### config.mk
export PLATFORM = ihp-sg13g2
export DESIGN_NAME = uart_core
export DESIGN_NICKNAME = d
export VERILOG_FILES = /design/src/rtl/uart_core.sv
export SDC_FILE = /design/constraint.sdc
export NUM_CORES = 1
export LEC_CHECK = 0
export BUFFER_PORTS_ARGS = -buffer_cell sg13g2_buf_2
export CORE_ASPECT_RATIO = 0.5
export CORE_MARGIN = 20
export CORE_UTILIZATION = 63
export CTS_BUF_LIST = sg13g2_buf_4 sg13g2_buf_8
export CTS_CLUSTER_DIAMETER = 60
export DETAILED_ROUTE_END_ITERATION = 6
export PLACE_DENSITY = 0.92
export SLEW_MARGIN = 0
export SYNTH_ARGS = -nofsm -noshare
export SYNTH_HDL_FRONTEND = slang
export SYNTH_SLANG_ARGS = --single-unit
### constraint.sdc
create_clock -name i_clk -period 2.9 [get_ports i_clk]
set_clock_uncertainty 0.2 [all_clocks]
set_input_delay 0.29 -clock i_clk [delete_from_list [all_inputs] [get_ports i_clk]]
set_output_delay 0.29 -clock i_clk [all_outputs]
set_load 0.01 [all_outputs]
### src/rtl/uart_core.sv
// UART core: TX and RX engines with independent first-word fall-through FIFOs.
// Frame format (5..DATA_W data bits, optional parity, 1 or 2 stops) is latched per frame.
module uart_core #(
  parameter int DATA_W     = 8,
  parameter int FIFO_DEPTH = 8
) (
  input  logic              i_clk,
  input  logic              i_rst_n,
  input  logic [15:0]       i_cfg_cpb,
  input  logic [3:0]        i_cfg_nbits,
  input  logic [1:0]        i_cfg_parity,
  input  logic              i_cfg_stop,
  input  logic [DATA_W-1:0] i_tx_data,
  input  logic              i_tx_valid,
  output logic              o_tx_ready,
  output logic [DATA_W-1:0] o_rx_data,
  output logic              o_rx_valid,
  input  logic              i_rx_ready,
  output logic [1:0]        o_rx_err,
  output logic              o_rx_overrun,
  output logic              o_tx_busy,
  output logic              o_tx_serial,
  input  logic              i_rx_serial
);

  localparam int         AW        = $clog2(FIFO_DEPTH);
  localparam int         RXW       = DATA_W + 2;
  localparam logic [3:0] NBITS_MAX = 4'(DATA_W);

  function automatic logic [3:0] effNbits(input logic [3:0] n);
    if (n < 4'd5 || n > NBITS_MAX) return NBITS_MAX;
    return n;
  endfunction

  function automatic logic [DATA_W-1:0] bitMask(input logic [3:0] n);
    logic [DATA_W-1:0] m;
    for (int i = 0; i < DATA_W; i++) m[i] = (4'(i) < n);
    return m;
  endfunction

  // ---------------- TX FIFO ----------------
  logic [DATA_W-1:0] r_txMem [FIFO_DEPTH];
  logic [AW:0]       r_txWrPtr, r_txRdPtr;
  logic              w_txFull, w_txEmpty, w_txPush, w_txPop;

  assign w_txEmpty  = (r_txWrPtr == r_txRdPtr);
  assign w_txFull   = (r_txWrPtr[AW] != r_txRdPtr[AW]) &&
                      (r_txWrPtr[AW-1:0] == r_txRdPtr[AW-1:0]);
  assign o_tx_ready = !w_txFull;
  assign w_txPush   = i_tx_valid && !w_txFull;

  always_ff @(posedge i_clk) begin
    if (w_txPush) r_txMem[r_txWrPtr[AW-1:0]] <= i_tx_data;
  end

  always_ff @(posedge i_clk or negedge i_rst_n) begin
    if (!i_rst_n) begin
      r_txWrPtr <= '0;
      r_txRdPtr <= '0;
    end else begin
      if (w_txPush) r_txWrPtr <= r_txWrPtr + 1'b1;
      if (w_txPop)  r_txRdPtr <= r_txRdPtr + 1'b1;
    end
  end

  // ---------------- TX FSM ----------------
  typedef enum logic [2:0] {TX_IDLE, TX_START, TX_DATA, TX_PARITY, TX_STOP} txState_t;
  txState_t          r_txState, w_txNext;
  logic [15:0]       r_txCell, r_txCpb;
  logic [3:0]        r_txBitIdx, r_txNbits;
  logic              r_txParEn, r_txParBit, r_txTwoStop, r_txStopIdx, r_txSerial;
  logic [DATA_W-1:0] r_txShift;
  logic              w_txCellEnd, w_txBit;
  logic [3:0]        w_txLoadNbits;
  logic [DATA_W-1:0] w_txLoadData;

  assign w_txCellEnd   = (r_txCell == r_txCpb - 16'd1);
  assign w_txLoadNbits = effNbits(i_cfg_nbits);
  assign w_txLoadData  = r_txMem[r_txRdPtr[AW-1:0]] & bitMask(w_txLoadNbits);
  // A word is taken from the FIFO whenever a new frame begins, from IDLE or straight out of STOP.
  assign w_txPop       = (w_txNext == TX_START) && (r_txState != TX_START);

  always_ff @(posedge i_clk or negedge i_rst_n) begin
    if (!i_rst_n) r_txState <= TX_IDLE;
    else          r_txState <= w_txNext;
  end

  always_comb begin
    w_txNext = r_txState;
    case (r_txState)
      TX_IDLE:   if (!w_txEmpty) w_txNext = TX_START;
      TX_START:  if (w_txCellEnd) w_txNext = TX_DATA;
      TX_DATA:   if (w_txCellEnd && r_txBitIdx == r_txNbits - 4'd1)
                   w_txNext = r_txParEn ? TX_PARITY : TX_STOP;
      TX_PARITY: if (w_txCellEnd) w_txNext = TX_STOP;
      TX_STOP:   if (w_txCellEnd && r_txStopIdx == r_txTwoStop)
                   w_txNext = w_txEmpty ? TX_IDLE : TX_START;
      default:   w_txNext = TX_IDLE;
    endcase
  end

  always_comb begin
    w_txBit = 1'b1;
    case (r_txState)
      TX_START:  w_txBit = 1'b0;
      TX_DATA:   w_txBit = r_txShift[0];
      TX_PARITY: w_txBit = r_txParBit;
      default:   w_txBit = 1'b1;
    endcase
  end

  // The line is registered, which gives the two-edge latency from accept to start bit.
  always_ff @(posedge i_clk or negedge i_rst_n) begin
    if (!i_rst_n) begin
      r_txCell    <= '0;
      r_txCpb     <= '0;
      r_txBitIdx  <= '0;
      r_txNbits   <= '0;
      r_txParEn   <= 1'b0;
      r_txParBit  <= 1'b0;
      r_txTwoStop <= 1'b0;
      r_txStopIdx <= 1'b0;
      r_txShift   <= '0;
      r_txSerial  <= 1'b1;
    end else begin
      r_txSerial <= w_txBit;
      if (w_txPop) begin
        r_txCell    <= '0;
        r_txCpb     <= i_cfg_cpb;
        r_txBitIdx  <= '0;
        r_txNbits   <= w_txLoadNbits;
        r_txParEn   <= ^i_cfg_parity;
        r_txParBit  <= (^w_txLoadData) ^ i_cfg_parity[1];
        r_txTwoStop <= i_cfg_stop;
        r_txStopIdx <= 1'b0;
        r_txShift   <= w_txLoadData;
      end else if (r_txState == TX_IDLE) begin
        r_txCell <= '0;
      end else if (w_txCellEnd) begin
        r_txCell <= '0;
        if (r_txState == TX_DATA) begin
          r_txBitIdx <= r_txBitIdx + 4'd1;
          r_txShift  <= r_txShift >> 1;
        end
        if (r_txState == TX_STOP) r_txStopIdx <= 1'b1;
      end else begin
        r_txCell <= r_txCell + 16'd1;
      end
    end
  end

  assign o_tx_serial = r_txSerial;
  assign o_tx_busy   = (r_txState != TX_IDLE) || !w_txEmpty;

  // ---------------- RX synchronizer and FSM ----------------
  typedef enum logic [2:0] {RX_IDLE, RX_START, RX_DATA, RX_PARITY, RX_STOP, RX_WAIT_HIGH} rxState_t;
  rxState_t          r_rxState, w_rxNext;
  logic              r_rxSync1, r_rxSync2, w_rxIn;
  logic [15:0]       r_rxCnt, r_rxCpb;
  logic [3:0]        r_rxBitIdx, r_rxNbits;
  logic              r_rxParEn, r_rxParOdd, r_rxParErr;
  logic [DATA_W-1:0] r_rxShift;
  logic              w_rxStartSample, w_rxSample, w_rxPush;
  logic [RXW-1:0]    w_rxWord;

  always_ff @(posedge i_clk or negedge i_rst_n) begin
    if (!i_rst_n) begin
      r_rxSync1 <= 1'b1;
      r_rxSync2 <= 1'b1;
    end else begin
      r_rxSync1 <= i_rx_serial;
      r_rxSync2 <= r_rxSync1;
    end
  end

  assign w_rxIn          = r_rxSync2;
  assign w_rxStartSample = (r_rxCnt == (r_rxCpb >> 1) - 16'd1);
  assign w_rxSample      = (r_rxCnt == r_rxCpb - 16'd1);

  always_ff @(posedge i_clk or negedge i_rst_n) begin
    if (!i_rst_n) r_rxState <= RX_IDLE;
    else          r_rxState <= w_rxNext;
  end

  always_comb begin
    w_rxNext = r_rxState;
    case (r_rxState)
      RX_IDLE:      if (!w_rxIn) w_rxNext = RX_START;
      RX_START:     if (w_rxStartSample) w_rxNext = w_rxIn ? RX_IDLE : RX_DATA;
      RX_DATA:      if (w_rxSample && r_rxBitIdx == r_rxNbits - 4'd1)
                      w_rxNext = r_rxParEn ? RX_PARITY : RX_STOP;
      RX_PARITY:    if (w_rxSample) w_rxNext = RX_STOP;
      RX_STOP:      if (w_rxSample) w_rxNext = w_rxIn ? RX_IDLE : RX_WAIT_HIGH;
      RX_WAIT_HIGH: if (w_rxIn) w_rxNext = RX_IDLE;
      default:      w_rxNext = RX_IDLE;
    endcase
  end

  always_comb begin
    w_rxPush = (r_rxState == RX_STOP) && w_rxSample;
    w_rxWord = {r_rxParErr, !w_rxIn, r_rxShift};
  end

  always_ff @(posedge i_clk or negedge i_rst_n) begin
    if (!i_rst_n) begin
      r_rxCnt    <= '0;
      r_rxCpb    <= '0;
      r_rxBitIdx <= '0;
      r_rxNbits  <= '0;
      r_rxParEn  <= 1'b0;
      r_rxParOdd <= 1'b0;
      r_rxParErr <= 1'b0;
      r_rxShift  <= '0;
    end else begin
      case (r_rxState)
        RX_IDLE: begin
          r_rxCnt <= '0;
          if (!w_rxIn) begin
            r_rxCpb    <= i_cfg_cpb;
            r_rxNbits  <= effNbits(i_cfg_nbits);
            r_rxParEn  <= ^i_cfg_parity;
            r_rxParOdd <= (i_cfg_parity == 2'b10);
            r_rxBitIdx <= '0;
            r_rxParErr <= 1'b0;
            r_rxShift  <= '0;
          end
        end
        RX_START: r_rxCnt <= w_rxStartSample ? 16'd0 : r_rxCnt + 16'd1;
        RX_DATA: begin
          if (w_rxSample) begin
            r_rxCnt    <= '0;
            r_rxBitIdx <= r_rxBitIdx + 4'd1;
            for (int i = 0; i < DATA_W; i++)
              if (4'(i) == r_rxBitIdx) r_rxShift[i] <= w_rxIn;
          end else begin
            r_rxCnt <= r_rxCnt + 16'd1;
          end
        end
        RX_PARITY: begin
          if (w_rxSample) begin
            r_rxCnt    <= '0;
            r_rxParErr <= w_rxIn != ((^r_rxShift) ^ r_rxParOdd);
          end else begin
            r_rxCnt <= r_rxCnt + 16'd1;
          end
        end
        RX_STOP: r_rxCnt <= w_rxSample ? 16'd0 : r_rxCnt + 16'd1;
        default: r_rxCnt <= '0;
      endcase
    end
  end

  // ---------------- RX FIFO ----------------
  logic [RXW-1:0] r_rxMem [FIFO_DEPTH];
  logic [AW:0]    r_rxWrPtr, r_rxRdPtr;
  logic           w_rxFull, w_rxEmpty, w_rxPop, w_rxWrite;
  logic           r_rxOverrun;
  logic [RXW-1:0] w_rxHead;

  assign w_rxEmpty = (r_rxWrPtr == r_rxRdPtr);
  assign w_rxFull  = (r_rxWrPtr[AW] != r_rxRdPtr[AW]) &&
                     (r_rxWrPtr[AW-1:0] == r_rxRdPtr[AW-1:0]);
  assign w_rxPop   = !w_rxEmpty && i_rx_ready;
  // At full, a same-cycle pop frees the slot being written, so both proceed.
  assign w_rxWrite = w_rxPush && (!w_rxFull || w_rxPop);

  always_ff @(posedge i_clk) begin
    if (w_rxWrite) r_rxMem[r_rxWrPtr[AW-1:0]] <= w_rxWord;
  end

  always_ff @(posedge i_clk or negedge i_rst_n) begin
    if (!i_rst_n) begin
      r_rxWrPtr   <= '0;
      r_rxRdPtr   <= '0;
      r_rxOverrun <= 1'b0;
    end else begin
      if (w_rxWrite) r_rxWrPtr <= r_rxWrPtr + 1'b1;
      if (w_rxPop)   r_rxRdPtr <= r_rxRdPtr + 1'b1;
      r_rxOverrun <= w_rxPush && w_rxFull && !w_rxPop;
    end
  end

  assign w_rxHead     = r_rxMem[r_rxRdPtr[AW-1:0]];
  assign o_rx_valid   = !w_rxEmpty;
  assign o_rx_data    = w_rxEmpty ? '0 : w_rxHead[DATA_W-1:0];
  assign o_rx_err     = w_rxEmpty ? 2'b00 : w_rxHead[RXW-1:DATA_W];
  assign o_rx_overrun = r_rxOverrun;

endmodule

==> results of run 1 <==
[synthesized netlist by cell type, drive strengths merged]
cell and number:
mux2 223, and2 21, nand3 33, or3 9
xnor2 81, or4 10, o21ai 40, nor3 32
dfrbpq 273, tiehi 1, and3 9, nand2b 21
inv 38, nand2 78, a22oi 15, mux4 33
nand4 13, nor4 37, nand3b 8, a21oi 36
nor2 71, or2 10, xor2 41, nor2b 26
buf 136, a21o 6, and4 10, a221oi 13
[routing by layer]
layer   track usage, %  wire length, um
Metal5               0               33
Metal4           0.400             1910
Metal3            13.6            18100
Metal2            25.6            24900
[cells by family after synthesis]
family	after synthesis	share of synthesized area, %
simple gates	388	13.6
compound gates	110	4.17
buf+inv	174	5.90
xor+xnor	122	6.61
flops	273	49.9
other cells	1	0.0271
mux	256	19.8
[state kept, by name (all words and copies together) (netlist names), 8 cells and up]
signal     cells
r_rxCpb       16
r_txCpb       16
r_rxMem       80
r_rxShift      8
r_txShift      8
r_txCell      16
r_rxCnt       16
r_txMem       64
[worst paths after layout]
kind,startpoint,to,slack (ns),cells after the start
setup / recovery,r_txCpb[1]$_DFFE_PN0P_,o_tx_busy,0.17,10
hold / removal,i_rst_n,r_txCell[1]$_DFF_PN0_,0.04,1
setup reg to reg,r_rxCpb[3]$_DFFE_PN0P_,r_rxCnt[5]$_DFF_PN0_,0.25,10
hold reg to reg,r_txWrPtr[3]$_DFFE_PN0P_,r_txWrPtr[3]$_DFFE_PN0P_,0.09,1
max in group asynchronous,i_rst_n,r_rxShift[1]$_DFFE_PN0P_,1.59,4
min in group i_clk,i_rx_ready,r_rxRdPtr[0]$_DFFE_PN0P_,0.04,3
[metrics by stage]
step	instance area [sq um]	setup slack (ns)
floorplan	27800	0.620
global placement	27700	0.349
CTS	29200	0.196
global route	29200	0.00858
detailed placement	27700	0.278
finish	29200	0.170
[power by group]
part / switching [mW] / internal (mW)
Combinational: 0.974 / 1.29
Sequential: 0.427 / 6.06
Clock: 0.964 / 1.27
Total: 2.37 / 8.62
[layout make-up]
class	count	share of cell area (%)
tie	144	3.58
timing repair buffer	168	5.23
clock inverter	1	0.0373
sequential	273	45.8
multi-input combinational	876	40.6
clock buffer	50	4.04
inverter	38	0.709
[critical path: stages (launching register included)]
cell,delay (ns)
dfrbpq_1,0.24
or4_1,0.32
nor4_1,0.29
o21ai_1,0.12
nand2b_1,0.08
nand4_1,0.22
buf_1,0.19
nor2_2,0.09
mux2_1,0.18
nand2b_1,0.11
buf_2,0.11
==> impl_metrics.toml, run 1 <==
[finish]
stdcell_count = 1550
diodes = 0
multi_input_area_sq_mm = 0.0118
fillers = 1614
seq_area_sq_mm = 0.0134
layout_commonest_cell = "dfrbpq_1"
area_growth_pct = 8.87
final_core_util_pct = 71.6
layout-drive-gt1-share_pct = 7.74
final_cell_mix = "dfrbpq_1 (273), mux2_1 (223), tiehi (144), buf_1 (91), xnor2_1 (81)"
nets = 1581

[floorplan]
ios = 51
die_h_um = 186
tapCellCount = 0
start_util_pct = 65.8
core_area_sq_mm = 0.0407
die_w_um = 332
die_area_sq_mm = 0.0617
rows = 37

[timing]
slew_headroom_pct = 76.3
rsz0062_at_grt = "false"
maxSlewViolCount = 0
finalHoldViolations = 0
finalHoldWorstSlack_ns = 0.0353
worst_pin_slew_ns = 0.593
setup_viol = 0
fmax_mhz = 366
tns_ns = 0
fin_crit_ns = 2.73
period_share_pct = 94.1
drv_fanout = 0

[cts]
cts_resized = 0
cts_max_level = 3
insertion_delay_ns = 0.29
clockBufferDepth = 3
cts-hold-fix-buffers = 21
numCtsBuffers = 44
cts_setup_buffers = 0
cts_tree = "done"
path_clk_slew_ns = 0.03
cts_root_buf = "buf_8"
clock-sinks = 273

[pwr]
leakagePower_nw = 927
power_density_mw_per_mm2 = 376
finalPower_mw = 11.0
peakVddDrop_v = 0.00823

[synthesis]
synth_top_area_cell = "dfrbpq_1"
synthTopCellsByArea = "dfrbpq_1 (50%), mux2_1 (15%), mux4_1 (4.7%)"
syn-cell-area_sq_mm = 0.0268
syn-mean-instance-area_sq_um = 20.2
seq_area_frac_synth_pct = 49.9
postSynthCellCount = 1324
yosys_register_bits = 273
synth_top_cell_area_share_pct = 49.9
ys_types = 37
ys_warn_count = 1

[run]
maxCapViolations = 0

[critical_path]
critPathLaunchType = "flip-flop"
worst-setup-path-type = "reg -> out"
cp.arrival_ns = 2.24
crit_required_ns = 2.41
worstPathMaxFanout = 7
crit_path_end_kind = "output pin"

[drt]
drtIter0Drc = 673
drc_errors = 0
firstDrtPassIters = 5
vias = 10300
final_antenna_net_count = 0
routedWlPerCell_um = 29.0
vias_per_cell = 6.66
routed_wl_mm = 45.0

[grt]
grt_max_degree = 9
antenna_found_initial = 0
grt_first_pass_wirelength_mm = 71.7
track_usage_pct = 9.50
grt_pass1_vias = 10500
grt-ovfl-total = 0

[place]
place.gp.congestion = 0.492
portBuffers = 50
dp_hpwl_mm = 32.8
dp.cells = 1478

[outcome]
status = "finished clean"

[worst_hold_path]
hold_class = "in -> async"
(Power assumes the default switching activity.)
==> inputs of run 2 (changes only) <==
Settings changed: HOLD_SLACK_MARGIN set to 0.15.
==> run 2 against run 1 <==
  * Setup slack worse by 0.026 ns
  * Utilization up 6.7 points
  * Flip-flop and latch count unchanged
  * Global-route usage up 2.2 points
  * Final area up 9.3%
  * Sequential power about the same
  * Critical endpoint unchanged
==> impl_metrics.toml, run 2 (same netlist as run 1, synthesis figures left out) <==
[outcome]
status = "finished clean"

[critical_path]
slowest_stage = "nor4_1"
path_buf_inv = 2
slowest_delay_ns = 0.32
rr_worst_depth = 10
cp.arrival_ns = 2.27
worst-setup-path-type = "reg -> out"
worst-path-stages = 10
critPathLaunchType = "flip-flop"
crit_start = "r_txCpb[1]$_DFFE_PN0P_"
cp_cell_sequence = "nor4_1 -> a22oi_1 -> or2_1 -> a221oi_1 -> nand4_1 -> buf_1 -> nor2_2 -> mux2_1 -> nand2b_1 -> buf_2"
cpLargestDelayFamily = "simple AND/OR/NAND/NOR gates"
worstPathMaxFanout = 7
rr_startpoint = "r_rxCpb[3]$_DFFE_PN0P_"
crit_required_ns = 2.41
crit_path_end_kind = "output pin"

[drt]
wl_metal4_mm = 4.41
routed_wl_mm = 55.4
firstDrtPassIters = 5
routedWlPerCell_um = 32.3
vias_per_cell = 6.88
vias = 11800
drtIter0Drc = 1009
top_layer = "Metal5"
drt-metal2-wl_mm = 30.1
final_antenna_net_count = 0
drc_errors = 0
dr_wl_metal3_mm = 20.7

[floorplan]
die_w_um = 332
die_h_um = 186
die_area_sq_mm = 0.0617
ios = 51
start_util_pct = 65.8
core_area_sq_mm = 0.0407
tapCellCount = 0
rows = 37

[worst_hold_path]
hold_start = "r_rxMem[7][4]$_DFFE_PP_"
hold_depth = 1
hold_class = "reg -> reg"

[grt]
grt_max_degree = 9
grt-ovfl-total = 0
track_usage_pct = 11.7
grt_first_pass_wirelength_mm = 86.2
grt_pass1_vias = 11900
antenna_found_initial = 1

[finish]
nets = 1748
stdcell_count = 1717
final_cell_mix = "dfrbpq_1 (273), mux2_1 (223), dlygate4sd3_1 (188), tiehi (144), buf_1 (91)"
multi_input_area_sq_mm = 0.0118
seq_area_sq_mm = 0.0134
layout-drive-gt1-share_pct = 6.99
fillers = 1331
layout_commonest_cell = "dfrbpq_1"
area_growth_pct = 19.0
largest_register_ffs = 80
diodes = 0

[cts]
clockBufferDepth = 3
cts_max_level = 3
cts_resized = 0
cts_root_buf = "buf_8"
path_clk_slew_ns = 0.04
clock-sinks = 273
insertion_delay_ns = 0.29
numCtsBuffers = 44
cts_tree = "done"

[place]
place.gp.congestion = 0.492
dp.cells = 1478
portBuffers = 50
dp_hpwl_mm = 32.8
post-place-ws_ns = 0.278

[timing]
worst_pin_slew_ns = 0.635
slew_headroom_pct = 74.7
finalWorstSetupSlack_ns = 0.143
drv_fanout = 0
setup_viol = 0
fin_crit_ns = 2.76
period_share_pct = 95.1
maxSlewViolCount = 0
tns_ns = 0
fmax_mhz = 363
rsz0062_at_grt = "false"
finalHoldViolations = 0

[pwr]
power_density_mw_per_mm2 = 368
peakVddDrop_v = 0.00395
leakagePower_nw = 836

[run]
maxCapViolations = 0
==> run 2: cell type report <==
type | instances | share of cell area [%]
Sequential cell | 273 | 41.9
Multi-Input combinational cell | 876 | 37.1
Timing Repair Buffer | 335 | 13.3
Clock buffer | 50 | 3.70
Tie cell | 144 | 3.27
Inverter | 38 | 0.648
Clock inverter | 1 | 0.0341
==> run 2: worst paths after layout <==
path	slack (ns)	end
setup / recovery	0.14	o_tx_busy
hold / removal	0.14	r_rxMem[7][4]$_DFFE_PP_
setup reg to reg	0.15	r_rxMem[2][8]$_DFFE_PP_
hold reg to reg	0.14	r_rxMem[7][4]$_DFFE_PP_
max in group asynchronous	1.21	r_rxRdPtr[2]$_DFFE_PN0P_
min in group asynchronous	0.41	r_txCell[1]$_DFF_PN0_
==> run 2: worst reg2reg max path, stage delays in order (launching register included) <==
cell and delay, ns:
dfrbpq_1 0.25, or4_1 0.32, nor4_1 0.20, mux2_1 0.22, a221oi_1 0.15, and3_1 0.22
nand2_2 0.20, nor4_1 0.25, buf_1 0.23, buf_2 0.18, mux2_1 0.19
==> run 2: what timing repair did <==
action / in CTS / in global routing
endpoints found under the hold margin: 197 / 0
hold buffers: 188 / 0
endpoints found under the setup margin: 0 / 1
setup buffers: 0 / 0
==> run 2: report_power, final <==
part	total, mW	internal (mW)	switching (mW)
clock network	2.29	1.27	1.01
registers	6.49	6.06	0.435
logic	2.97	1.80	1.17
total	11.8	9.13	2.62
==> run 2: per-stage QoR <==
step	power, mW	cell area (sq um)	hold slack [ns]	util (%)
6_report	11.8	31900	0.145	78.3
5_1_grt	12.1	31900	0.154	78.3
4_1_cts	11.5	31900	0.150	78.3
3_5_place_dp	8.72	27700	-0.0137	67.9
3_3_place_gp	8.57	27700	-0.0134	67.9
2_1_floorplan	8.33	27800	-0.0164	-
==> run 2: layer usage <==
layer / GRT usage [%] / vias to the layer above
Metal4: 1.25 / 18
Metal3: 15.4 / 614
Metal5: 0 / -
Metal2: 32.5 / 5685
Metal1: - / 5499
==> inputs of run 3 (changes only) <==
Settings changed: CORE_MARGIN 20 to not set.
==> run 3 against run 2 <==
  * Sequential share of layout area about the same
  * Clock power about the same
  * Sequential power about the same
  * Wire length down 0.38%
  * First-iteration DRC count down 7.6%
  * Largest cell class unchanged
  * Final area about the same
  * Worst hold slack better by 0.0016 ns
  * Highest routed layer unchanged
  * Critical path type is now reg -> reg
==> impl_metrics.toml, run 3 (same netlist as run 1, synthesis figures left out) <==
[outcome]
status = "finished clean"

[critical_path]
worst-setup-path-type = "reg -> reg"
rr_startpoint = "r_rxCpb[3]$_DFFE_PN0P_"
reg2reg_slack_ns = 0.11
crit_required_ns = 2.87
rr_worst_depth = 9
critPathLaunchType = "flip-flop"
worstPathMaxFanout = 8
worst_r2r_endpoint = "r_rxMem[2][3]$_DFFE_PP_"
crit_path_end_kind = "flip-flop"
cp.arrival_ns = 2.76

[worst_hold_path]
whs_endpoint = "r_txMem[3][0]$_DFFE_PP_"
hold_depth = 1
hold_start = "r_txMem[3][0]$_DFFE_PP_"
hold_class = "reg -> reg"

[grt]
track_usage_pct = 12.1
antenna_found_initial = 0
grt_first_pass_wirelength_mm = 85.4
grt-ovfl-total = 0
grt_max_degree = 9
use_metal4_pct = 1.37
use_metal2_pct = 33.3
busiest_layer = "Metal2"
grt.metal3_usage_pct = 15.7
grt_pass1_vias = 11600

[finish]
final_core_util_pct = 76.3
multi_input_area_sq_mm = 0.0119
area_growth_pct = 19.0
final_cell_mix = "dfrbpq_1 (273), mux2_1 (223), dlygate4sd3_1 (186), tiehi (144), buf_1 (99)"
nets = 1751
stdcell_count = 1720
layout_commonest_cell = "dfrbpq_1"
diodes = 0
fillers = 1449
seq_area_sq_mm = 0.0134
largest_register_ffs = 80
final_area_sq_mm = 0.0319
layout-drive-gt1-share_pct = 6.92

[pwr]
finalPower_mw = 11.8
power_density_mw_per_mm2 = 369
leakagePower_nw = 899
peakVddDrop_v = 0.00380

[place]
place_area_sq_mm = 0.0277
portBuffers = 50
dp_hpwl_mm = 33.3
dp.cells = 1481
place.gp.congestion = 0.484
post-place-ws_ns = 0.248

[timing]
slew_headroom_pct = 74.0
fin_crit_ns = 2.79
finalWorstSetupSlack_ns = 0.107
tns_ns = 0
drv_fanout = 0
rsz0062_at_grt = "false"
setup_viol = 0
finalHoldWorstSlack_ns = 0.146
finalHoldViolations = 0
period_share_pct = 96.3
worst_pin_slew_ns = 0.653
maxSlewViolCount = 0
fmax_mhz = 358

[cts]
cts_tree = "done"
cts_root_buf = "buf_8"
insertion_delay_ns = 0.30
cts_max_level = 3
numCtsBuffers = 45
clockBufferDepth = 3
clock-sinks = 273
path_clk_slew_ns = 0.03

[floorplan]
core_area_sq_mm = 0.0419
rows = 38
die_w_um = 327
die_area_sq_mm = 0.0591
ios = 51
tapCellCount = 0
die_h_um = 181
start_util_pct = 64.1

[drt]
vias = 11800
vias_per_cell = 6.84
routedWlPerCell_um = 32.1
final_antenna_net_count = 0
drc_errors = 0
routed_wl_mm = 55.2
drtIter0Drc = 932
firstDrtPassIters = 5

[run]
maxCapViolations = 0
run 3: where the power goes:
part,total [mW],internal [mW],switching [mW]
clock,2.29,1.26,1.03
sequential,6.48,6.06,0.419
combinational,3.01,1.83,1.18
total,11.8,9.14,2.63
run 3: what timing repair did:
action,in CTS,in global routing
hold buffers,185,1
endpoints found under the setup margin,0,3
setup buffers,0,1
resized for setup,0,2
hold endpoints to repair,192,1
run 3: area by class of cell:
type	count	area share, %
clock inverter	3	0.125
sequential	273	41.9
multi-input combinational	876	37.2
inverter	38	0.648
clock buffer	49	3.62
tie	144	3.27
timing repair buffer	337	13.2
run 3: worst max path at each step:
stage	startpoint	to	slack, ns	depth (start not counted)
after floorplan	r_rxCpb[4]$_DFFE_PN0P_	r_rxMem[4][0]$_DFFE_PP_	0.62	13
after global placement	r_rxCpb[3]$_DFFE_PN0P_	r_rxMem[3][3]$_DFFE_PP_	0.34	9
after detailed placement	r_rxCpb[3]$_DFFE_PN0P_	r_rxMem[0][4]$_DFFE_PP_	0.25	10
after CTS	r_txCpb[1]$_DFFE_PN0P_	r_txTwoStop$_DFFE_PN0P_	0.07	10
after global routing	r_rxCpb[3]$_DFFE_PN0P_	r_rxMem[1][3]$_DFFE_PP_	0.001	10
final	r_rxCpb[3]$_DFFE_PN0P_	r_rxMem[2][3]$_DFFE_PP_	0.11	9
run 3: routing by layer:
layer | up-vias | wire [um]
Metal3 | 629 | 20400
Metal1 | 5507 | -
Metal4 | 11 | 4720
Metal2 | 5617 | 30000
Metal5 | - | 56
run 3: critical path: stages, from the launching register on:
cell and delay (ns):
dfrbpq_1 0.24, or4_1 0.31, nor4_1 0.17, mux2_1 0.23, a221oi_1 0.18, and3_1 0.23, nand2_2 0.11, nor4_1 0.51
buf_2 0.30, mux2_1 0.19
